The PDK used here is ASAP7 with modified .lib files: the timing, capacitance and power values were changed, while the .lef, .gds and wire RC files are unchanged. All results below are for the modified .lib, and differ from what the original PDK gives.

===== src/rtl/alu_pkg.sv =====
// Shared ALU encodings and the issue-stage entry format.
// The ALU, the shifters and their benches import this package so that they all use the same encodings.
package alu_pkg;

    localparam int ALU_W = 32;

    localparam logic [3:0] OP_AND = 4'b0000;
    localparam logic [3:0] OP_OR  = 4'b0001;
    localparam logic [3:0] OP_ADD = 4'b0010;
    localparam logic [3:0] OP_SUB = 4'b0110;
    localparam logic [3:0] OP_SLT = 4'b0111;
    localparam logic [3:0] OP_SLL = 4'b1000;
    localparam logic [3:0] OP_SRL = 4'b1001;
    localparam logic [3:0] OP_SRA = 4'b1010;
    localparam logic [3:0] OP_NOR = 4'b1100;
    localparam logic [3:0] OP_XOR = 4'b1101;

    typedef struct packed {
        logic [ALU_W-1:0] x;
        logic [ALU_W-1:0] y;
        logic [3:0]       op;
        logic [4:0]       shamt;
        logic             oor;
        logic             illegal;
    } alu_entry_t;

    function automatic logic op_is_shift(input logic [3:0] op);
        return (op == OP_SLL) || (op == OP_SRL) || (op == OP_SRA);
    endfunction

    function automatic logic op_is_legal(input logic [3:0] op);
        case (op)
            OP_AND, OP_OR, OP_ADD, OP_SUB, OP_SLT,
            OP_NOR, OP_XOR, OP_SLL, OP_SRL, OP_SRA: return 1'b1;
            default:                                return 1'b0;
        endcase
    endfunction

endpackage


===== src/rtl/alu_op_decode.sv =====
// Combinational pre-decode of an ALU opcode and its Y operand.
// It produces the shift amount, the out-of-range flag and the illegal-opcode flag.
module alu_op_decode
    import alu_pkg::*;
(
    input  logic [3:0]       i_op,
    input  logic [ALU_W-1:0] i_y,
    output logic [4:0]       o_shamt,
    output logic             o_oor,
    output logic             o_illegal
);

    logic w_is_shift;

    assign w_is_shift = op_is_shift(i_op);
    assign o_shamt    = w_is_shift ? i_y[4:0] : 5'd0;
    // A shift by 32 or more leaves no source bits, so the shifter only needs this flag.
    assign o_oor      = w_is_shift & (|i_y[ALU_W-1:5]);
    assign o_illegal  = ~op_is_legal(i_op);

endmodule


===== src/rtl/alu_issue_stage.sv =====
// Registered issue buffer in front of the ALU. It is a circular buffer of pre-decoded entries.
// Acceptance depends only on occupancy, never on the consumer's ready signal.
module alu_issue_stage
    import alu_pkg::*;
#(
    parameter int DEPTH = 2,
    parameter int WIDTH = 32
) (
    input  logic                         clk,
    input  logic                         rst,
    input  logic                         in_valid,
    output logic                         in_ready,
    input  logic [WIDTH-1:0]             in_x,
    input  logic [WIDTH-1:0]             in_y,
    input  logic [3:0]                   in_op,
    output logic                         out_valid,
    input  logic                         out_ready,
    output logic [WIDTH-1:0]             out_x,
    output logic [WIDTH-1:0]             out_y,
    output logic [3:0]                   out_op,
    output logic [4:0]                   out_shamt,
    output logic                         out_shift_oor,
    output logic                         out_illegal,
    output logic [$clog2(DEPTH+1)-1:0]   occupancy
);

    localparam int                PTR_W    = $clog2(DEPTH);
    localparam int                OCC_W    = $clog2(DEPTH + 1);
    localparam logic [PTR_W-1:0]  LAST_PTR = PTR_W'(DEPTH - 1);
    localparam logic [OCC_W-1:0]  FULL_OCC = OCC_W'(DEPTH);

    alu_entry_t        r_mem [DEPTH];
    logic [PTR_W-1:0]  r_wr_ptr;
    logic [PTR_W-1:0]  r_rd_ptr;
    logic [OCC_W-1:0]  r_occ;

    logic              w_push;
    logic              w_pop;
    logic [OCC_W-1:0]  w_occ_next;
    alu_entry_t        w_new;
    alu_entry_t        w_head;

    alu_op_decode u_decode (
        .i_op      (in_op),
        .i_y       (in_y),
        .o_shamt   (w_new.shamt),
        .o_oor     (w_new.oor),
        .o_illegal (w_new.illegal)
    );

    assign w_new.x  = in_x;
    assign w_new.y  = in_y;
    assign w_new.op = in_op;

    // When the buffer is full, a pop in the same cycle does not make room for a push.
    assign in_ready  = ~rst & (r_occ < FULL_OCC);
    assign out_valid = (r_occ != '0);
    assign w_push    = in_valid & in_ready;
    assign w_pop     = out_valid & out_ready;

    always_comb begin
        // NOTE: default first so every path assigns w_occ_next and no latch is inferred.
        w_occ_next = r_occ;
        case ({w_push, w_pop})
            2'b10:   w_occ_next = r_occ + 1'b1;
            2'b01:   w_occ_next = r_occ - 1'b1;
            default: w_occ_next = r_occ;
        endcase
    end

    always_ff @(posedge clk) begin
        if (rst) begin
            r_wr_ptr <= '0;
            r_rd_ptr <= '0;
            r_occ    <= '0;
            // NOTE: storage is reset on purpose; the head drives outputs that must read 0, never X.
            for (int i = 0; i < DEPTH; i++) begin
                r_mem[i] <= '0;
            end
        end else begin
            if (w_push) begin
                r_mem[r_wr_ptr] <= w_new;
                r_wr_ptr        <= (r_wr_ptr == LAST_PTR) ? '0 : r_wr_ptr + 1'b1;
            end
            if (w_pop) begin
                r_rd_ptr <= (r_rd_ptr == LAST_PTR) ? '0 : r_rd_ptr + 1'b1;
            end
            r_occ <= w_occ_next;
        end
    end

    assign w_head        = r_mem[r_rd_ptr];
    assign out_x         = w_head.x;
    assign out_y         = w_head.y;
    assign out_op        = w_head.op;
    assign out_shamt     = w_head.shamt;
    assign out_shift_oor = w_head.oor;
    assign out_illegal   = w_head.illegal;
    assign occupancy     = r_occ;

endmodule


===== config.mk =====
export PLATFORM = asap7
export DESIGN_NAME = alu_issue_stage
export DESIGN_NICKNAME = d
export VERILOG_FILES = /design/src/rtl/alu_pkg.sv /design/src/rtl/alu_op_decode.sv /design/src/rtl/alu_issue_stage.sv
export SDC_FILE = /design/constraint.sdc
export NUM_CORES = 1
export LEC_CHECK = 0
export BUFFER_PORTS_ARGS = -buffer_cell BUFx2_ASAP7_75t_R
export CAP_MARGIN = 5
export CELL_PAD_IN_SITES_DETAIL_PLACEMENT = 2
export CELL_PAD_IN_SITES_GLOBAL_PLACEMENT = 2
export CORE_ASPECT_RATIO = 1.4
export CORE_MARGIN = 0.5
export CORE_UTILIZATION = 39
export CORNER = WC
export DETAILED_ROUTE_END_ITERATION = 12
export MAX_ROUTING_LAYER = M5
export PLACE_DENSITY_LB_ADDON = 0.1
export SLEW_MARGIN = 20
export SYNTH_ARGS = -nofsm -noshare
export SYNTH_HDL_FRONTEND = slang
export SYNTH_HIERARCHICAL = 1
export SYNTH_MINIMUM_KEEP_SIZE = 0
export SYNTH_SLANG_ARGS = --single-unit
export WC_NLDM_LIB_FILES = /design/modified/asap7sc7p5t_AO_RVT_SS_nldm_211120.lib /design/modified/asap7sc7p5t_INVBUF_RVT_SS_nldm_220122.lib /design/modified/asap7sc7p5t_OA_RVT_SS_nldm_211120.lib /design/modified/asap7sc7p5t_SIMPLE_RVT_SS_nldm_211120.lib /design/modified/asap7sc7p5t_SEQ_RVT_SS_nldm_220123.lib

===== constraint.sdc =====
# times in ps, capacitances in fF
create_clock -name clk -period 980 [get_ports clk]
set_input_delay 196 -clock clk [delete_from_list [all_inputs] [get_ports clk]]
set_output_delay 196 -clock clk [all_outputs]
set_load 10 [all_outputs]

===== asap7_excerpts/config.mk =====
# Excerpt of asap7/config.mk
# The design's config.mk overrides what is set with ?=.
export DONT_USE_CELLS          = *x1p*_ASAP7* *xp*_ASAP7*
export DONT_USE_CELLS          += SDF* ICG*
export IO_PLACER_H             ?= M4
export IO_PLACER_V             ?= M5
export MIN_ROUTING_LAYER       ?= M2
export MIN_CLK_ROUTING_LAYER   ?= M4
export MAX_ROUTING_LAYER       ?= M7

===== asap7_excerpts/tech.lef =====
# Excerpt of asap7/lef/asap7_tech_1x_201209.lef
LAYER M1
  TYPE ROUTING ;
  DIRECTION VERTICAL ;
  PITCH 0.036 ;
  WIDTH 0.018 ;
END M1
LAYER M2
  TYPE ROUTING ;
  DIRECTION HORIZONTAL ;
  WIDTH 0.018 ;
  PITCH 0.045 0.036 ;
END M2
LAYER M3
  TYPE ROUTING ;
  DIRECTION VERTICAL ;
  PITCH 0.036 ;
  WIDTH 0.018 ;
END M3
LAYER M4
  TYPE ROUTING ;
  DIRECTION HORIZONTAL ;
  PITCH 0.048 ;
  WIDTH 0.024 ;
END M4
LAYER M5
  TYPE ROUTING ;
  DIRECTION VERTICAL ;
  PITCH 0.048 ;
  WIDTH 0.024 ;
END M5
LAYER M6
  TYPE ROUTING ;
  DIRECTION HORIZONTAL ;
  PITCH 0.064 ;
  WIDTH 0.032 ;
END M6
LAYER M7
  TYPE ROUTING ;
  DIRECTION VERTICAL ;
  PITCH 0.064 ;
  WIDTH 0.032 ;
  TYPE ROUTING ;
  DIRECTION VERTICAL ;
END M7
# Excerpt of asap7/lef/asap7sc7p5t_28_R_1x_220121a.lef
SITE asap7sc7p5t
  CLASS CORE ;
  SIZE 0.054 BY 0.270 ;
END asap7sc7p5t

===== asap7_excerpts/setRC.tcl =====
# Excerpt of asap7/setRC.tcl
# Resistance in kohm and capacitance in fF, per um of wire. Final timing uses extracted values instead.
set_layer_rc -layer M2 -resistance 4.62311E-02 -capacitance 1.84542E-01
set_layer_rc -layer M3 -resistance 3.63251E-02 -capacitance 1.53955E-01
set_layer_rc -layer M4 -resistance 2.03083E-02 -capacitance 1.89434E-01
set_layer_rc -layer M5 -resistance 1.93005E-02 -capacitance 1.71593E-01
set_layer_rc -layer M6 -resistance 1.18619E-02 -capacitance 1.76146E-01
set_layer_rc -layer M7 -resistance 1.25311E-02 -capacitance 1.47030E-01
set_wire_rc -signal -resistance 3.23151E-02 -capacitance 1.73323E-01
set_wire_rc -clock -resistance 5.13971E-02 -capacitance 1.44549E-01

===== asap7_excerpts/modified/cells.lib =====
/* modified .lib (not the original values) */
/* An excerpt, not the whole library; the values are the modified ones that the flow read. Cells:
   for some kinds of gate, the type with the most instances after synthesis of the first run. It
   also covers part of the worst setup path after synthesis of the first run. Some of that path's
   arcs have their delay table, with only the index points near the path's slews and loads. The
   other tables are samples, cut to their first index points. Units and nominal conditions, the same
   in each file, are given once. Everything else is left out. */
/* /design/modified/asap7sc7p5t_AO_RVT_SS_nldm_211120.lib (modified) */
library (asap7sc7p5t_AO_RVT_SS_nldm_211120) {
  delay_model : table_lookup;
  capacitive_load_unit (1,ff);
  leakage_power_unit : "1pW";
  time_unit : "1ps";
  voltage_unit : "1V";
  input_threshold_pct_fall : 50;
  input_threshold_pct_rise : 50;
  nom_voltage : 0.63;
  output_threshold_pct_fall : 50;
  output_threshold_pct_rise : 50;
  slew_lower_threshold_pct_fall : 10;
  slew_lower_threshold_pct_rise : 10;
  slew_upper_threshold_pct_fall : 90;
  slew_upper_threshold_pct_rise : 90;
  lu_table_template (delay_template_7x7_x1) {
    variable_1 : input_net_transition;
    variable_2 : total_output_net_capacitance;
  }
  cell (AOI21x1_ASAP7_75t_R) {
    area : 0.11664;
    leakage_power () {
      value : 2152.44;
    }
    pin (Y) {
      direction : output;
      function : "(!A1 * !B) + (!A2 * !B)";
      max_capacitance : 23.04;
      timing () {
        related_pin : "A1";
        timing_sense : negative_unate;
        timing_type : combinational;
        cell_rise (delay_template_7x7_x1) {
          index_1 ("5, 10, 20");
          index_2 ("0.36, 0.72, 1.44");
          values ( \
            "12.2854, 14.7928, 19.6205", \
            "13.4981, 16.0237, 20.9213", \
            "15.7931, 18.442, 23.3654" \
          );
        }
      }
    }
    pin (A1) {
      direction : input;
      capacitance : 1.19416;
    }
    pin (A2) {
      direction : input;
      capacitance : 1.02701;
    }
    pin (B) {
      direction : input;
      capacitance : 1.23697;
    }
  }
}
/* /design/modified/asap7sc7p5t_INVBUF_RVT_SS_nldm_220122.lib (modified) */
library (asap7sc7p5t_INVBUF_RVT_SS_nldm_211120) {
  lu_table_template (delay_template_7x7_x1) {
    variable_1 : input_net_transition;
    variable_2 : total_output_net_capacitance;
  }
  cell (BUFx2_ASAP7_75t_R) {
    area : 0.0729;
    leakage_power () {
      value : 1603.02;
    }
    pin (Y) {
      direction : output;
      function : "A";
      max_capacitance : 92.16;
      timing () {
        related_pin : "A";
        timing_sense : positive_unate;
        timing_type : combinational;
        cell_rise (delay_template_7x7_x1) {
          index_1 ("40, 80, 160");
          index_2 ("2.88, 5.76");
          values ( \
            "42.4159, 52.1911", \
            "52.8599, 62.7632", \
            "67.3739, 77.3526" \
          );
        }
      }
    }
    pin (A) {
      direction : input;
      capacitance : 0.66858;
    }
  }
  cell (INVx1_ASAP7_75t_R) {
    area : 0.04374;
    leakage_power () {
      value : 452.581;
    }
    pin (Y) {
      direction : output;
      function : "!A";
      max_capacitance : 46.08;
      timing () {
        related_pin : "A";
        timing_sense : negative_unate;
        timing_type : combinational;
        cell_rise (delay_template_7x7_x1) {
          index_1 ("5, 10, 20");
          index_2 ("5.76, 11.52");
          values ( \
            "32.1589, 60.1288", \
            "33.5165, 61.475", \
            "36.2546, 64.2091" \
          );
        }
      }
    }
    pin (A) {
      direction : input;
      capacitance : 0.769759;
    }
  }
}
/* /design/modified/asap7sc7p5t_OA_RVT_SS_nldm_211120.lib (modified) */
library (asap7sc7p5t_OA_RVT_SS_nldm_211120) {
  lu_table_template (delay_template_7x7_x1) {
    variable_1 : input_net_transition;
    variable_2 : total_output_net_capacitance;
  }
  power_lut_template (power_template_7x7_x1) {
    variable_1 : input_transition_time;
    variable_2 : total_output_net_capacitance;
  }
  cell (OA211x2_ASAP7_75t_R) {
    area : 0.11664;
    leakage_power () {
      value : 1638.65;
    }
    pin (Y) {
      direction : output;
      function : "(A1 * B * C) + (A2 * B * C)";
      max_capacitance : 92.16;
      timing () {
        related_pin : "A1";
        timing_sense : positive_unate;
        timing_type : combinational;
        cell_rise (delay_template_7x7_x1) {
          index_1 ("5, 10");
          index_2 ("1.44, 2.88, 5.76");
          values ( \
            "26.4837, 31.0509, 38.6959", \
            "27.455, 32.0109, 39.6652" \
          );
        }
      }
      internal_power () {
        related_pin : "C";
        when : "(!A1 * A2 * B)";
        rise_power (power_template_7x7_x1) {
          index_1 ("5, 10");
          index_2 ("1.44, 2.88");
          values ( \
            "0.222074, 0.227894", \
            "0.22103, 0.226867" \
          );
        }
      }
    }
    pin (A1) {
      direction : input;
      capacitance : 0.597324;
    }
    pin (A2) {
      direction : input;
      capacitance : 0.635452;
    }
    pin (B) {
      direction : input;
      capacitance : 0.481723;
    }
    pin (C) {
      direction : input;
      capacitance : 0.495206;
    }
  }
}
/* /design/modified/asap7sc7p5t_SIMPLE_RVT_SS_nldm_211120.lib (modified) */
library (asap7sc7p5t_SIMPLE_RVT_SS_nldm_211120) {
  lu_table_template (delay_template_7x7_x1) {
    variable_1 : input_net_transition;
    variable_2 : total_output_net_capacitance;
  }
  power_lut_template (power_template_7x7_x1) {
    variable_1 : input_transition_time;
    variable_2 : total_output_net_capacitance;
  }
  cell (AND2x2_ASAP7_75t_R) {
    area : 0.08748;
    leakage_power () {
      value : 2777.91;
    }
    pin (Y) {
      direction : output;
      function : "(A * B)";
      max_capacitance : 92.16;
      timing () {
        related_pin : "B";
        timing_sense : positive_unate;
        timing_type : combinational;
        cell_rise (delay_template_7x7_x1) {
          index_1 ("20, 40, 80");
          index_2 ("2.88, 5.76, 11.52, 23.04");
          values ( \
            "32.7496, 41.2624, 57.302, 88.8344", \
            "38.0782, 46.5723, 62.6039, 94.1698", \
            "46.0518, 54.7089, 70.8108, 102.34" \
          );
        }
      }
    }
    pin (A) {
      direction : input;
      capacitance : 0.626494;
    }
    pin (B) {
      direction : input;
      capacitance : 0.686543;
    }
  }
  cell (NAND2x1_ASAP7_75t_R) {
    area : 0.08748;
    leakage_power () {
      value : 1244.28;
    }
    pin (Y) {
      direction : output;
      function : "(!A) + (!B)";
      max_capacitance : 46.08;
      timing () {
        related_pin : "A";
        timing_sense : negative_unate;
        timing_type : combinational;
        cell_rise (delay_template_7x7_x1) {
          index_1 ("5, 10, 20");
          index_2 ("0.72, 1.44");
          values ( \
            "17.3606, 22.8654", \
            "19.2676, 24.8196", \
            "23.3705, 28.8889" \
          );
        }
      }
      internal_power () {
        related_pin : "B";
        rise_power (power_template_7x7_x1) {
          index_1 ("5, 10");
          index_2 ("0.72, 1.44, 2.88");
          values ( \
            "0.168769, 0.174048, 0.177888", \
            "0.161838, 0.168448, 0.173026" \
          );
        }
      }
    }
    pin (A) {
      direction : input;
      capacitance : 1.01739;
    }
    pin (B) {
      direction : input;
      capacitance : 1.01689;
    }
  }
  cell (NOR2x1_ASAP7_75t_R) {
    area : 0.08748;
    leakage_power () {
      value : 919.72;
    }
    pin (Y) {
      direction : output;
      function : "(!A * !B)";
      max_capacitance : 46.08;
      timing () {
        related_pin : "A";
        timing_sense : negative_unate;
        timing_type : combinational;
        cell_rise (delay_template_7x7_x1) {
          index_1 ("5, 10, 20");
          index_2 ("0.72, 1.44, 2.88");
          values ( \
            "13.9447, 18.5948, 27.7935", \
            "15.5768, 20.2614, 29.4979", \
            "18.4022, 23.1218, 32.4145" \
          );
        }
      }
    }
    pin (A) {
      direction : input;
      capacitance : 1.04363;
    }
    pin (B) {
      direction : input;
      capacitance : 1.06078;
    }
  }
  cell (OR3x1_ASAP7_75t_R) {
    area : 0.08748;
    leakage_power () {
      value : 1454.11;
    }
    pin (Y) {
      direction : output;
      function : "(A) + (B) + (C)";
      max_capacitance : 46.08;
      timing () {
        related_pin : "A";
        timing_sense : positive_unate;
        timing_type : combinational;
        cell_rise (delay_template_7x7_x1) {
          index_1 ("5, 10, 20");
          index_2 ("0.72, 1.44");
          values ( \
            "24.0635, 30.1596", \
            "26.245, 32.3711", \
            "30.5955, 36.6891" \
          );
        }
      }
    }
    pin (A) {
      direction : input;
      capacitance : 0.757867;
    }
    pin (B) {
      direction : input;
      capacitance : 0.705046;
    }
    pin (C) {
      direction : input;
      capacitance : 0.705765;
    }
  }
  cell (XNOR2x2_ASAP7_75t_R) {
    area : 0.16038;
    leakage_power () {
      value : 4099.95;
    }
    pin (Y) {
      direction : output;
      function : "(A * B) + (!A * !B)";
      max_capacitance : 92.16;
      timing () {
        related_pin : "A";
        timing_sense : positive_unate;
        timing_type : combinational;
        when : "B";
        cell_rise (delay_template_7x7_x1) {
          index_1 ("5, 10");
          index_2 ("1.44, 2.88, 5.76");
          values ( \
            "37.0598, 43.8992, 55.7165", \
            "38.5978, 45.4396, 57.258" \
          );
        }
      }
    }
    pin (A) {
      direction : input;
      capacitance : 0.902191;
    }
    pin (B) {
      direction : input;
      capacitance : 0.858791;
    }
  }
}
/* /design/modified/asap7sc7p5t_SEQ_RVT_SS_nldm_220123.lib (modified) */
library (asap7sc7p5t_SEQ_RVT_SS_nldm_220123) {
  lu_table_template (delay_template_7x7) {
    variable_1 : input_net_transition;
    variable_2 : total_output_net_capacitance;
  }
  power_lut_template (passive_power_template_7x1) {
    variable_1 : input_transition_time;
  }
  cell (DFFHQNx1_ASAP7_75t_R) {
    area : 0.2916;
    leakage_power () {
      value : 2801.93;
    }
    pin (QN) {
      direction : output;
      function : "IQN";
      max_capacitance : 46.08;
      timing () {
        related_pin : "CLK";
        timing_sense : non_unate;
        timing_type : rising_edge;
        cell_rise (delay_template_7x7) {
          index_1 ("5, 10");
          index_2 ("0.72, 1.44");
          values ( \
            "57.1816, 63.5238", \
            "58.6814, 65.0193" \
          );
        }
      }
    }
    pin (CLK) {
      direction : input;
      capacitance : 0.549365;
      internal_power () {
        when : "(!D * !QN)";
        fall_power (passive_power_template_7x1) {
          index_1 ("5, 10, 20");
          values ( \
            "0.649875, 0.646847, 0.640947" \
          );
        }
      }
    }
    pin (D) {
      direction : input;
      capacitance : 0.645413;
    }
    ff (IQN,IQNN) {
      clocked_on : "CLK";
      next_state : "!D";
    }
  }
}

The following results are with the modified .lib, not the original.
### After elaboration in Yosys (flattened, before gate mapping)

Memory sizes are Yosys's and may differ from the RTL's. A register that Yosys moved wholly into a read port is not among the register bits.
Cells that the tools add are included.

| storage, ports and cells | value |
|---|---|
| register bits | 4 |
| RAM bits | 150 |
| memory bits (read-only) | 16 |
| input bits | 72 |
| word-level logic and storage cells | 41 |
| memories kept | 2 |

| cells by class | value |
|---|---|
| $add $sub $neg | 4 |
| magnitude comparators | 1 |
| eq/ne operators | 5 |
| muxes and demuxes | 14 |
| bitwise operators | 6 |
| reductions and logical operators | 6 |

Memories:

| name | depth | width | rd ports | clocked after memory_dff | write ports | RTL line | text |
|---|---|---|---|---|---|---|---|
| r_mem | 2 | 75 | 1 | 1 | 2 | alu_issue_stage.sv:32 | `alu_entry_t r_mem [DEPTH];` |
| (name not given) | 16 | 1 | 1 | 0 | 0 | alu_pkg.sv:32 | `case (op)` |

Operators by type and width:

| kind | count |
|---|---|
| $mux W75 | 1 |
| $reduce_or A75 Y1 | 1 |
| $reduce_or A27 Y1 | 1 |
| $eq A4 B4 Y1 const B | 3 |
| $mux W1 | 11 |
| $mux W5 | 1 |
| $and A1 B1 Y1 | 4 |
| $pmux W2 S2 | 1 |
| $reduce_bool A2 Y1 | 2 |
| $add A1 B1 Y1 const B | 2 |
| $add A2 B1 Y2 const B | 1 |
| $eq A2 B1 Y1 const B | 1 |
| $eq A2 B2 Y1 const B | 1 |
| $logic_or A1 B1 Y1 | 2 |
| $lt A2 B2 Y1 const B | 1 |
| $not A1 Y1 | 2 |
| $sub A2 B1 Y2 const B | 1 |

### Depth between registers and ports, before layout

Gate-level depths: netlist of the first run.

| logic depth | value |
|---|---|
| depth after elaboration | 8 |
| mapped depth | 6 |
| gate-level depth less buffers | 5 |

### By module

Netlist of the first run, hierarchy kept.

Modules (own cells, without submodules):

| module | instances | cells an instance | area each (um2) | sequential area each (um2) |
|---|---|---|---|---|
| alu_issue_stage | 1 | 778 | 102.585 | 45.198 |
| alu_op_decode | 1 | 19 | 1.968 | 0.000 |

### Worst setup path before layout of the first run

Ideal clock, no wire load.

| timing path | value |
|---|---|
| path type | input to output |
| start point | input rst |
| end point | output in_ready |
| arrival time | 352.3 ps |
| required time | 784.0 ps |
| path slack | 431.7 ps |
| stages on the path | 3 |
| buffers on the path | 1 |
| cells stage by stage | INVx1 > BUFx2 > AND2x2 |

| between the ends | value |
|---|---|
| word-level cells in the longest chain between the ends | 2 |

Ends and longest elaborated chain:

| item | RTL line | text |
|---|---|---|
| start, declared | alu_issue_stage.sv:10 | `input logic rst,` |
| $not A1 Y1 | alu_issue_stage.sv:56 | `assign in_ready = ~rst & (r_occ < FULL_OCC);` |
| $and A1 B1 Y1 | alu_issue_stage.sv:56 |  |
| end, declared | alu_issue_stage.sv:12 | `output logic in_ready,` |

Every way passes these cells.

### Cells and area after synthesis of the first run, for the excerpt's cell types

Instances and area:

| cell | count | area (um2) |
|---|---|---|
| DFFHQNx1 | 155 | 45.198 |
| NAND2x1 | 152 | 13.297 |
| OA211x2 | 150 | 17.496 |
| INVx1 | 79 | 3.455 |
| OR3x1 | 76 | 6.648 |
| BUFx2 | 54 | 3.937 |
| AND2x2 | 8 | 0.700 |
| AOI21x1 | 4 | 0.467 |
| NOR2x1 | 2 | 0.175 |
| XNOR2x2 | 1 | 0.160 |
| other types (13) | 116 | 13.020 |
| all cells | 797 | 104.553 |

### Worst setup path after synthesis of the first run, arc by arc

Ideal clock, no wire load.

| start of the path | value |
|---|---|
| path type | input to output |
| input arrival | 196.0 ps |

Arcs:

| cell | timing arc | edges | slew at the input (ps) | load (fF) | arc delay (ps) | arrival at the output (ps) |
|---|---|---|---|---|---|---|
| INVx1 | A->Y | fall->rise | 0.0 | 6.69 | 35.3 | 231.3 |
| BUFx2 | A->Y | rise->rise | 74.5 | 5.69 | 61.1 | 292.4 |
| AND2x2 | B->Y | rise->rise | 47.4 | 10.00 | 59.9 | 352.3 |

| at the end point | value |
|---|---|
| arrival time | 352.3 ps |
| required time | 784.0 ps |
| path slack | 431.7 ps |

The following results are with the modified .lib, not the original.
==> metrics.txt, run 1 <==
# TYPE chip_impl_metric gauge
chip_impl_metric{name="cts.sink_count",unit=""} 155
chip_impl_metric{name="combinationalPowerShare",unit="%"} 26.8
chip_impl_metric{name="post-route-period-util",unit="%"} 84.1
chip_impl_metric{name="timing.critical_path.fanout_max",unit=""} 78
chip_impl_metric{name="cp_data_required_time",unit="ps"} 784
chip_impl_metric{name="port_buffers",unit=""} 150
chip_impl_metric{name="design.portCount",unit=""} 151
chip_impl_metric{name="detail_route.vias_per_cell",unit=""} 7.17
chip_impl_metric{name="die_x",unit="microns"} 14.8
chip_impl_metric{name="synth.ff_latch_count",unit=""} 155
chip_impl_metric{name="relative_area_change_from_synthesis_to_final_layout",unit="%"} 14.9
chip_impl_metric{name="cts_buffers",unit=""} 17
chip_impl_metric{name="route.detailed.drc",unit=""} 0
chip_impl_metric{name="gp_congestion",unit=""} 0.579
chip_impl_metric{name="cts-root-to-sink-buffers",unit=""} 2
chip_impl_metric{name="grt_start_max_net_pins",unit=""} 120
chip_impl_metric{name="first_global_vias",unit=""} 7802
chip_impl_metric{name="dp_hpwl",unit="microns"} 1620
chip_impl_metric{name="syn_nets",unit=""} 869
chip_impl_metric{name="worst_clock_skew",unit="ps"} 9.78
chip_impl_metric{name="fin_tns_setup",unit="ps"} 0
chip_impl_metric{name="route.vias.total",unit=""} 7598
chip_impl_metric{name="initialDrtViolationCount",unit=""} 171
chip_impl_info{name="cts.root.buffer_cell",value="BUFx4"} 1
chip_impl_metric{name="p_clk_share",unit="%"} 24.4
chip_impl_info{name="rsz_0062_raised_after_global_routing",value="false"} 1
chip_impl_metric{name="netlist-cell-type-count",unit=""} 23
chip_impl_info{name="critical_path_capture_point_type",value="output port"} 1
chip_impl_metric{name="floorplan.initialDensity",unit="%"} 39.6
chip_impl_metric{name="powerDensity",unit="nW/um^2"} 4190
chip_impl_metric{name="netSwitchingPower",unit="mW"} 0.155
chip_impl_metric{name="h-tree-depth",unit=""} 4
chip_impl_metric{name="core.rowCount",unit=""} 71
chip_impl_info{name="clock_tree_from_tritoncts",value="done"} 1
chip_impl_metric{name="worst-endpoint-arrival",unit="ps"} 628
chip_impl_metric{name="drv.max_cap_violation_count",unit=""} 0
chip_impl_metric{name="core_area",unit="sq um"} 264
chip_impl_info{name="hold_path.class",value="in2reg"} 1
chip_impl_metric{name="post_route_cells_drive_above_1_share",unit="%"} 47.9
chip_impl_metric{name="worst_setup_hold_path_clk_slew",unit="ps"} 27
chip_impl_metric{name="clock_insertion_delay_at_the_later_pin_of_the_skew_report",unit="ps"} 141
chip_impl_metric{name="wl_per_cell",unit="microns"} 2.37
chip_impl_metric{name="setup.reg_to_reg.worst_slack",unit="ps"} 456
chip_impl_metric{name="yosysWarningCount",unit=""} 33
chip_impl_metric{name="setup_violations",unit=""} 0
chip_impl_metric{name="global_route.usage.total",unit="%"} 13.2
chip_impl_metric{name="fmax",unit="MHz"} 1210
chip_impl_metric{name="antenna_cells",unit=""} 0
chip_impl_metric{name="worst-slew-pin-transition",unit="ps"} 283
chip_impl_metric{name="synth.cell_area",unit="sq um"} 105
chip_impl_metric{name="grt-ovfl-total",unit=""} 0
chip_impl_metric{name="max_slew_margin",unit="%"} 11.5
chip_impl_metric{name="detail_route_antenna_nets",unit=""} 0
chip_impl_info{name="criticalPathCategory",value="reg2out"} 1
chip_impl_metric{name="static-leakage-power",unit="nW"} 1270
chip_impl_metric{name="die_area",unit="sq um"} 302
chip_impl_metric{name="num-nets-final",unit=""} 979
chip_impl_metric{name="utilization",unit="%"} 45.5
chip_impl_metric{name="post_cts_resize_count",unit=""} 0
chip_impl_metric{name="netSwitchingFraction",unit="%"} 30.8
chip_impl_metric{name="fin_total_pwr",unit="mW"} 0.504
chip_impl_metric{name="synthCells",unit=""} 797
chip_impl_metric{name="ir_drop_worst_vdd",unit="uV"} 1200
chip_impl_info{name="timing.critical_path.from_type",value="register"} 1
chip_impl_info{name="outcome",value="finished clean"} 1
chip_impl_metric{name="synthesis.area_per_instance",unit="sq um"} 0.131
chip_impl_metric{name="min_period",unit="ps"} 824
chip_impl_metric{name="timing_max_transition_violations_final",unit=""} 0
chip_impl_metric{name="cts_post_setup_buffers_inserted",unit=""} 0
chip_impl_metric{name="flop_pwr_share",unit="%"} 48.8
chip_impl_metric{name="synth-seq-area-share",unit="%"} 43.2
chip_impl_metric{name="drt-total-wl",unit="microns"} 2510
chip_impl_metric{name="chipHeight",unit="microns"} 20.4
chip_impl_metric{name="power.internal",unit="mW"} 0.347
chip_impl_metric{name="grt_first_pass_wirelength",unit="microns"} 3930
chip_impl_metric{name="finalHoldViolCount",unit=""} 0
chip_impl_metric{name="hold_buffers",unit=""} 0
chip_impl_metric{name="detailedRoute.firstPassIterationCount",unit=""} 4
-- Yosys cell counts, drive strengths merged --
master	n	share of area, %
OR4	4	0.39
OAI21	1	0.11
OA31	1	0.21
AND2	8	0.67
DFFHQN	155	43
OR5	3	0.33
AOI21	4	0.45
OR3	76	6.4
NAND2	153	13
AND3	2	0.17
OA211	150	17
INV	79	3.3
BUF	75	6.6
NAND3	1	0.28
AO21	3	0.25
XNOR2	1	0.15
OA21	78	7.6
NOR2	3	0.31
-- power by group through the flow --
stage	Clock, mW	Sequential (mW)	Combinational, mW
2_1_floorplan	0	0.249	0.116
3_3_place_gp	0	0.253	0.133
3_5_place_dp	0	0.253	0.134
4_1_cts	0.125	0.246	0.135
5_1_grt	0.130	0.246	0.140
6_report	0.123	0.246	0.135
-- state kept, by name (all words and copies together), names as in the netlist, named ones only --
name,flops
r_wr_ptr,1
occupancy,2
r_rd_ptr,1
r_mem,150
-- placed cells by master, fill, tap and decap left out, drive strengths merged --
cell type and count:
OA21 78, INV 85, AO21 3, OA211 150, OA31 1, NAND2 153
AND2 8, AOI21 4, OR3 76, NAND3 1, DFFHQN 155, OR5 3
AND3 2, OAI21 1, OR4 4, BUF 190, XNOR2 1, NOR2 3
-- final cells by class --
type	instances	area, sq um
Fill cell	1725	144
Multi-Input combinational cell	488	49.0
Sequential cell	155	45.3
Timing Repair Buffer	166	13.5
Clock buffer	24	4.34
Tap cell	142	4.14
Inverter	79	3.50
Clock inverter	6	0.437
-- layer usage --
metal,wire length (microns),track usage [%],share of wire (%),up-vias
M1,-,-,-,2949
M2,1010,21.7,40,4284
M3,1290,21.7,52,273
M4,122,2.78,4.9,92
M5,86,2.89,3.4,0
M6,0,-,0,0
M7,0,-,0,-
-- stage by stage --
| stage | area [sq um] | hold WS (ps) | setup WS, ps | std cells |
|---|---|---|---|---|
| after floorplan | 105 | 87.1 | 432 | 797 |
| after global placement | 114 | 88.3 | 328 | 1022 |
| after detailed placement | 114 | 88.8 | 323 | 1024 |
| after CTS | 119 | 80.6 | 186 | 1054 |
| after global routing | 120 | 77.9 | 122 | 1060 |
| final | 120 | 86.1 | 156 | 1060 |
-- final timing paths --
check | startpoint | to | cells after the start
worst max-delay path | register | out_y[3] | 4
worst min-delay path | rst | r_wr_ptr$_SDFFE_PP0P_ | 2
worst max register to register | r_wr_ptr$_SDFFE_PP0P_ | r_mem[0][58]$_SDFFCE_PN0P_ | 4
worst min register to register | r_mem[1][6]$_SDFFCE_PN0P_ | r_mem[1][6]$_SDFFCE_PN0P_ | 2
-- cells by family after synthesis --
family | Yosys count | share of synthesized area, %
buf+inv | 154 | 9.89
flops | 155 | 43.2
simple gates | 250 | 21.4
xor+xnor | 1 | 0.153
compound gates | 237 | 25.4
-- worst max-delay path, cell delays in order (launching register included) --
cell and delay, ps:
DFFHQNx3 177, BUFx10 98, NAND2x1 57, OA21x2 30
BUFx2 57
Power figures use the tool's default switching activity.
==> run 2, diff against run 1 <==
--- a/config.mk
+++ b/config.mk
@@ -5,13 +5,14 @@
 export SDC_FILE = /design/constraint.sdc
 export NUM_CORES = 1
 export LEC_CHECK = 0
+export ABC_AREA = 1
 export BUFFER_PORTS_ARGS = -buffer_cell BUFx2_ASAP7_75t_R
 export CAP_MARGIN = 5
 export CELL_PAD_IN_SITES_DETAIL_PLACEMENT = 2
 export CELL_PAD_IN_SITES_GLOBAL_PLACEMENT = 2
 export CORE_ASPECT_RATIO = 1.4
 export CORE_MARGIN = 0.5
-export CORE_UTILIZATION = 39
+export CORE_UTILIZATION = 34
 export CORNER = WC
 export DETAILED_ROUTE_END_ITERATION = 12
 export MAX_ROUTING_LAYER = M5
==> constraint.sdc (replaced) <==
# times in ps, capacitances in fF
create_clock -name clk -period 690 [get_ports clk]
set_input_delay 138 -clock clk [delete_from_list [all_inputs] [get_ports clk]]
set_output_delay 138 -clock clk [all_outputs]
set_load 10 [all_outputs]
The following results are with the modified .lib, not the original.
==> metrics.txt, run 2 <==
# TYPE chip_impl_metric gauge
chip_impl_metric{name="detail_route_antenna_nets",unit=""} 0
chip_impl_metric{name="global_route.usage.total",unit="%"} 11.4
chip_impl_metric{name="post_cts_resize_count",unit=""} 0
chip_impl_metric{name="cts-root-to-sink-buffers",unit=""} 2
chip_impl_metric{name="synthCells",unit=""} 649
chip_impl_metric{name="synth-simple-area-share",unit="%"} 10.5
chip_impl_metric{name="drv.max_cap_violation_count",unit=""} 0
chip_impl_metric{name="core.rowCount",unit=""} 74
chip_impl_info{name="netlist.top_cell.by_area",value="DFFHQNx1"} 1
chip_impl_metric{name="core_area",unit="sq um"} 288
chip_impl_metric{name="cts_buffers",unit=""} 17
chip_impl_metric{name="route.detailed.drc",unit=""} 0
chip_impl_metric{name="clock_insertion_delay_at_the_later_pin_of_the_skew_report",unit="ps"} 141
chip_impl_metric{name="multiInputGateArea",unit="sq um"} 42.6
chip_impl_metric{name="powerDensity",unit="nW/um^2"} 6130
chip_impl_metric{name="synth-seq-area-share",unit="%"} 45.3
chip_impl_info{name="ys_top_cells_by_area",value="DFFHQNx1 (45%), OAI22x1 (22%), AOI21x1 (9.1%)"} 1
chip_impl_metric{name="detailedRoute.firstPassIterationCount",unit=""} 2
chip_impl_metric{name="die_area",unit="sq um"} 329
chip_impl_metric{name="floorplan.initialDensity",unit="%"} 34.6
chip_impl_metric{name="yosys.area_share.adder",unit="%"} 0
chip_impl_metric{name="design.portCount",unit=""} 151
chip_impl_metric{name="synth.ff_latch_count",unit=""} 155
chip_impl_info{name="cts.root.buffer_cell",value="BUFx4"} 1
chip_impl_metric{name="netlist-cell-type-count",unit=""} 23
chip_impl_metric{name="grt-ovfl-total",unit=""} 0
chip_impl_metric{name="synth_async_sr_flop_share",unit="%"} 0
chip_impl_metric{name="worst-slew-pin-transition",unit="ps"} 251
chip_impl_metric{name="worst-endpoint-arrival",unit="ps"} 503
chip_impl_metric{name="initialDrtViolationCount",unit=""} 69
chip_impl_metric{name="timing.critical_path.fanout_max",unit=""} 75
chip_impl_info{name="main_combinational_cell_family_by_area_after_synthesis",value="compound AO/OA/AOI/OAI gates"} 1
chip_impl_info{name="criticalPathCategory",value="reg2out"} 1
chip_impl_info{name="regMostFlops",value="r_mem"} 1
chip_impl_metric{name="grt_first_pass_wirelength",unit="microns"} 3610
chip_impl_metric{name="worst_setup_hold_path_clk_slew",unit="ps"} 29
chip_impl_metric{name="chipHeight",unit="microns"} 21.3
chip_impl_metric{name="yosysWarningCount",unit=""} 33
chip_impl_info{name="rsz_0062_raised_after_global_routing",value="false"} 1
chip_impl_metric{name="antenna_cells",unit=""} 0
chip_impl_metric{name="flip_flop_count_of_the_largest_register_after_layout",unit=""} 150
chip_impl_metric{name="synthesis.area_per_instance",unit="sq um"} 0.154
chip_impl_metric{name="relative_area_change_from_synthesis_to_final_layout",unit="%"} 15.0
chip_impl_metric{name="synthesized_area_fraction_occupied_by_ao_oa_aoi_and_oai_cells",unit="%"} 32.2
chip_impl_metric{name="port_buffers",unit=""} 150
chip_impl_metric{name="yosys.area.top_type_share",unit="%"} 45.3
chip_impl_info{name="timing.critical_path.from_type",value="register"} 1
chip_impl_metric{name="setup_violations",unit=""} 0
chip_impl_metric{name="wl_per_cell",unit="microns"} 2.46
chip_impl_metric{name="finalHoldViolCount",unit=""} 0
chip_impl_metric{name="gp_congestion",unit=""} 0.552
chip_impl_metric{name="dp_hpwl",unit="microns"} 1580
chip_impl_metric{name="fmax",unit="MHz"} 1560
chip_impl_metric{name="post-route-period-util",unit="%"} 92.9
chip_impl_metric{name="static-leakage-power",unit="nW"} 1250
chip_impl_metric{name="grt_start_max_net_pins",unit=""} 76
chip_impl_info{name="critical_path_capture_point_type",value="output port"} 1
chip_impl_info{name="layout.cells.most_common",value="DFFHQNx1"} 1
chip_impl_metric{name="timing_max_transition_violations_final",unit=""} 0
chip_impl_metric{name="cp_data_required_time",unit="ps"} 552
chip_impl_info{name="hold_path.class",value="in2reg"} 1
chip_impl_info{name="synthMostInstantiatedCell",value="DFFHQNx1"} 1
chip_impl_metric{name="hold_buffers",unit=""} 0
chip_impl_info{name="outcome",value="finished clean"} 1
chip_impl_metric{name="post_route_cells_drive_above_1_share",unit="%"} 38.1
chip_impl_metric{name="drt-total-wl",unit="microns"} 2320
chip_impl_metric{name="final.fill_count",unit=""} 1652
chip_impl_metric{name="synth.cell_area",unit="sq um"} 99.7
chip_impl_metric{name="syn_nets",unit=""} 721
chip_impl_metric{name="detail_route.vias_per_cell",unit=""} 6.76
chip_impl_metric{name="h-tree-depth",unit=""} 4
chip_impl_info{name="clock_tree_from_tritoncts",value="done"} 1
chip_impl_metric{name="max_slew_margin",unit="%"} 21.7
chip_impl_metric{name="fin_total_pwr",unit="mW"} 0.703
chip_impl_metric{name="synth_xor_xnor_area_share",unit="%"} 0
chip_impl_metric{name="cts.sink_count",unit=""} 155
chip_impl_info{name="final_cell_mix",value="DFFHQNx1 (154), BUFx2 (152), OAI22x1 (150)"} 1
chip_impl_info{name="synth_flop_type",value="DFFHQNx1"} 1
chip_impl_metric{name="worst_clock_skew",unit="ps"} 9.14
chip_impl_metric{name="footprint_of_the_flip_flops_and_latches",unit="sq um"} 45.2
chip_impl_metric{name="num-nets-final",unit=""} 855
chip_impl_metric{name="fin_tns_setup",unit="ps"} 0
chip_impl_metric{name="route.vias.total",unit=""} 6380
chip_impl_metric{name="die_x",unit="microns"} 15.5
chip_impl_metric{name="first_global_vias",unit=""} 6770
chip_impl_info{name="synth_common_cells",value="DFFHQNx1 (155), OAI22x1 (150), AND2x2 (92), INVx1 (86), AOI21x1 (78)"} 1
chip_impl_metric{name="cts_post_setup_buffers_inserted",unit=""} 0
chip_impl_metric{name="ir_drop_worst_vdd",unit="uV"} 1620
chip_impl_metric{name="min_period",unit="ps"} 641
## run 2: area by class of cell
| cell class | count | area share, % |
|---|---|---|
| Inverter | 91 | 3.67 |
| Clock buffer | 27 | 4.61 |
| Multi-Input combinational cell | 355 | 37.1 |
| Timing Repair Buffer | 163 | 11.1 |
| Sequential cell | 155 | 39.4 |
| Tap cell | 148 | 3.76 |
| Clock inverter | 5 | 0.343 |
## run 2: final timing paths
kind,start,endpoint,slack (ps),cells after the start
min reg2reg,r_mem[0][14]$_SDFFCE_PN0P_,r_mem[0][14]$_SDFFCE_PN0P_,64,1
max reg2reg,occupancy[1]$_SDFFE_PP0P_,r_mem[0][40]$_SDFFCE_PN0P_,252,4
max,register,out_shamt[3],49,4
min,in_x[20],r_mem[0][63]$_SDFFCE_PN0P_,28,3
## run 2: kinds of logic (layout without fill, tap and decap cells)
logic type	count (synthesis)	count (layout)
DFF	155	155
buffers and inverters	139	286
AOI/OAI and AO/OA	239	239
and+or+nand+nor	116	116
## run 2: critical path, cell delays in order (launching register included)
cell and delay, ps:
DFFHQNx3 103, BUFx6f 88, AND2x2 55, AOI21x1 28, BUFx2 71
## run 2: metal layers
metal	global-route usage, %	vias to the layer above	wire length, microns
M1	-	2485	-
M2	18.4	3540	924
M3	19.0	269	1210
M4	2.49	86	113
M5	2.48	0	69
M6	-	0	0
M7	-	-	0
## run 2: stage by stage
stage	util (%)	cell area (sq um)	setup WS (ps)	instances	hold WS, ps
final	39.8	115	48.7	944	27.5
after global routing	39.8	115	16.9	944	18.1
after CTS	39.8	115	9.81	944	21.6
after detailed placement	37.8	109	165	912	64.2
after global placement	37.8	109	167	912	63.8
after floorplan	-	99.7	248	649	61.6
## run 2: report_power, final
group	switching, mW	internal [mW]
sequential	0.0115	0.326
clock	0.0965	0.0996
combinational	0.118	0.0507
total	0.226	0.476
==> run 3, diff against run 2 <==
--- a/config.mk
+++ b/config.mk
@@ -6,15 +6,15 @@
 export NUM_CORES = 1
 export LEC_CHECK = 0
 export ABC_AREA = 1
-export BUFFER_PORTS_ARGS = -buffer_cell BUFx2_ASAP7_75t_R
 export CAP_MARGIN = 5
 export CELL_PAD_IN_SITES_DETAIL_PLACEMENT = 2
 export CELL_PAD_IN_SITES_GLOBAL_PLACEMENT = 2
 export CORE_ASPECT_RATIO = 1.4
 export CORE_MARGIN = 0.5
-export CORE_UTILIZATION = 34
+export CORE_UTILIZATION = 39
 export CORNER = WC
 export DETAILED_ROUTE_END_ITERATION = 12
+export DONT_BUFFER_PORTS = 1
 export MAX_ROUTING_LAYER = M5
 export PLACE_DENSITY_LB_ADDON = 0.1
 export SLEW_MARGIN = 20
==> constraint.sdc (replaced) <==
# times in ps, capacitances in fF
create_clock -name clk -period 787 [get_ports clk]
set_input_delay 157.4 -clock clk [delete_from_list [all_inputs] [get_ports clk]]
set_output_delay 157.4 -clock clk [all_outputs]
set_load 10 [all_outputs]
The following results are with the modified .lib, not the original.
==> metrics.txt, run 3 (synthesis gave the netlist of run 2 again) <==
# TYPE chip_impl_metric gauge
chip_impl_metric{name="timing_max_transition_violations_final",unit=""} 0
chip_impl_metric{name="core.rowCount",unit=""} 69
chip_impl_metric{name="cp_data_required_time",unit="ps"} 630
chip_impl_info{name="worstReg2RegStart",value="occupancy[1]$_SDFFE_PP0P_"} 1
chip_impl_metric{name="floorplan.initialDensity",unit="%"} 39.8
chip_impl_metric{name="cts_buffers",unit=""} 17
chip_impl_metric{name="port_buffers",unit=""} 0
chip_impl_metric{name="wl_per_cell",unit="microns"} 2.68
chip_impl_metric{name="worst_clock_skew",unit="ps"} 9.53
chip_impl_metric{name="die_x",unit="microns"} 14.5
chip_impl_info{name="criticalPathCategory",value="reg2out"} 1
chip_impl_metric{name="detailedRoute.firstPassIterationCount",unit=""} 3
chip_impl_metric{name="p_clk_share",unit="%"} 28.2
chip_impl_metric{name="flop_pwr_share",unit="%"} 50.1
chip_impl_metric{name="worst-endpoint-arrival",unit="ps"} 518
chip_impl_metric{name="relative_area_change_from_synthesis_to_final_layout",unit="%"} 3.23
chip_impl_metric{name="flip_flop_count_of_the_largest_register_after_layout",unit=""} 150
chip_impl_metric{name="grt_first_pass_wirelength",unit="microns"} 3230
chip_impl_metric{name="post-route-period-util",unit="%"} 85.8
chip_impl_metric{name="post_route_cells_drive_above_1_share",unit="%"} 23.4
chip_impl_metric{name="post_cts_resize_count",unit=""} 0
chip_impl_metric{name="netSwitchingFraction",unit="%"} 31.9
chip_impl_metric{name="static-leakage-power",unit="nW"} 1080
chip_impl_metric{name="global_route.usage.total",unit="%"} 11.9
chip_impl_metric{name="first_global_vias",unit=""} 5940
chip_impl_info{name="cts.root.buffer_cell",value="BUFx4"} 1
chip_impl_metric{name="netSwitchingPower",unit="mW"} 0.189
chip_impl_metric{name="core_area",unit="sq um"} 250
chip_impl_metric{name="setup.reg_to_reg.worst_slack",unit="ps"} 320
chip_impl_metric{name="drt-total-wl",unit="microns"} 2100
chip_impl_info{name="r2r_end",value="r_mem[1][68]$_SDFFCE_PN0P_"} 1
chip_impl_metric{name="grt-ovfl-total",unit=""} 0
chip_impl_info{name="timing.critical_path.from_type",value="register"} 1
chip_impl_info{name="holdCritStartpoint",value="rst"} 1
chip_impl_metric{name="h-tree-depth",unit=""} 4
chip_impl_info{name="final_cell_mix",value="DFFHQNx1 (154), OAI22x1 (150), AND2x2 (92)"} 1
chip_impl_metric{name="detail_route.vias_per_cell",unit=""} 7.18
chip_impl_metric{name="drv.max_cap_violation_count",unit=""} 0
chip_impl_metric{name="timing.critical_path.fanout_max",unit=""} 75
chip_impl_metric{name="num-nets-final",unit=""} 703
chip_impl_metric{name="route.detailed.drc",unit=""} 0
chip_impl_info{name="hold_path.class",value="in2reg"} 1
chip_impl_metric{name="cts.sink_count",unit=""} 155
chip_impl_metric{name="finalHoldViolCount",unit=""} 0
chip_impl_info{name="rsz_0062_raised_after_global_routing",value="false"} 1
chip_impl_info{name="clock_tree_from_tritoncts",value="done"} 1
chip_impl_metric{name="combinationalPowerShare",unit="%"} 21.7
chip_impl_info{name="min_delay_worst_endpoint",value="occupancy[0]$_SDFFE_PP0P_"} 1
chip_impl_info{name="regMostFlops",value="r_mem"} 1
chip_impl_metric{name="setup_violations",unit=""} 0
chip_impl_metric{name="detail_route_antenna_nets",unit=""} 0
chip_impl_metric{name="max_slew_margin",unit="%"} 25.1
chip_impl_metric{name="worst-slew-pin-transition",unit="ps"} 240
chip_impl_info{name="critical_path_capture_point_type",value="output port"} 1
chip_impl_metric{name="grt_start_max_net_pins",unit=""} 76
chip_impl_metric{name="min_path_cells",unit=""} 3
chip_impl_metric{name="hold_buffers",unit=""} 0
chip_impl_metric{name="design.portCount",unit=""} 151
chip_impl_metric{name="worst_setup_hold_path_clk_slew",unit="ps"} 27
chip_impl_metric{name="initialDrtViolationCount",unit=""} 51
chip_impl_metric{name="cts-root-to-sink-buffers",unit=""} 2
chip_impl_metric{name="antenna_cells",unit=""} 0
chip_impl_metric{name="fmax",unit="MHz"} 1480
chip_impl_metric{name="powerDensity",unit="nW/um^2"} 5750
chip_impl_metric{name="chipHeight",unit="microns"} 19.9
chip_impl_metric{name="worst-r2r-cell-count",unit=""} 6
chip_impl_info{name="layout.cells.most_common",value="DFFHQNx1"} 1
chip_impl_metric{name="route.vias.total",unit=""} 5616
chip_impl_metric{name="min_period",unit="ps"} 675
chip_impl_info{name="outcome",value="finished clean"} 1
chip_impl_metric{name="clock_insertion_delay_at_the_later_pin_of_the_skew_report",unit="ps"} 141
chip_impl_metric{name="gp_congestion",unit=""} 0.600
chip_impl_metric{name="fin_worst_hold_slack",unit="ps"} 18.9
chip_impl_metric{name="die_area",unit="sq um"} 289
chip_impl_metric{name="fin_tns_setup",unit="ps"} 0
chip_impl_metric{name="ir_drop_worst_vdd",unit="uV"} 1460
chip_impl_metric{name="power.internal",unit="mW"} 0.402
chip_impl_metric{name="fin_cells",unit=""} 782
chip_impl_metric{name="numPlacedInstances",unit=""} 750
chip_impl_metric{name="cts_post_setup_buffers_inserted",unit=""} 0
chip_impl_metric{name="dp_hpwl",unit="microns"} 1420
[run 3: changes by cell type in the layout (fill, tap and decap cells not counted), sizes merged]
cell | previous run | this run
BUF | 190 | 38
[run 3: metrics by stage]
stage	setup slack, ps	area [sq um]	util (%)	total power [mW]
2_1_floorplan	326	99.7	-	0.432
3_3_place_gp	264	97.2	38.8	0.434
3_5_place_dp	264	97.5	38.9	0.436
4_1_cts	108	103	41.1	0.597
5_1_grt	89.5	103	41.1	0.607
6_report	112	103	41.1	0.592
[run 3: metal layers]
| layer | vias to the layer above | wire length (microns) | global-route usage [%] |
|---|---|---|---|
| M1 | 2181 | - | - |
| M5 | 0 | 117 | 3.50 |
| M3 | 251 | 1020 | 18.4 |
| M2 | 3085 | 804 | 18.7 |
| M7 | - | 0 | - |
| M4 | 99 | 153 | 3.96 |
| M6 | 0 | 0 | - |
[run 3: worst max-delay path: stages, from the launching register on]
cell and delay [ps]:
DFFHQNx3 100, BUFx5 105, AND2x2 62, AOI21x1 81
[run 3: how the worst max path moves through the flow]
stage                                 end  slack, ps  cells after the start
4_1_cts                          out_x[6]        108                      3
5_1_grt                     out_shift_oor         89                      3
2_1_floorplan                 out_illegal        326                      4
6_report                         out_x[7]        112                      3
3_5_place_dp   r_mem[1][70]$_SDFFCE_PN0P_        264                      7
3_3_place_gp   r_mem[0][71]$_SDFFCE_PN0P_        264                      5
[run 3: area by class of cell]
cell class,instances,area [sq um]
fillers,1389,148
flip-flops and latches,155,45.2
multi-input cells,355,42.6
clock buffers,27,5.06
inverters,91,4.21
well taps,138,4.02
repair buffers,11,1.43
clock inverters,5,0.423
[run 3: power by group through the flow]
stage          Clock [mW]  Sequential [mW]  Combinational (mW)
3_5_place_dp            0            0.306               0.130
4_1_cts             0.171            0.297               0.130
5_1_grt             0.177            0.297               0.133
3_3_place_gp            0            0.305               0.129
6_report            0.167            0.296               0.129
2_1_floorplan           0            0.304               0.127
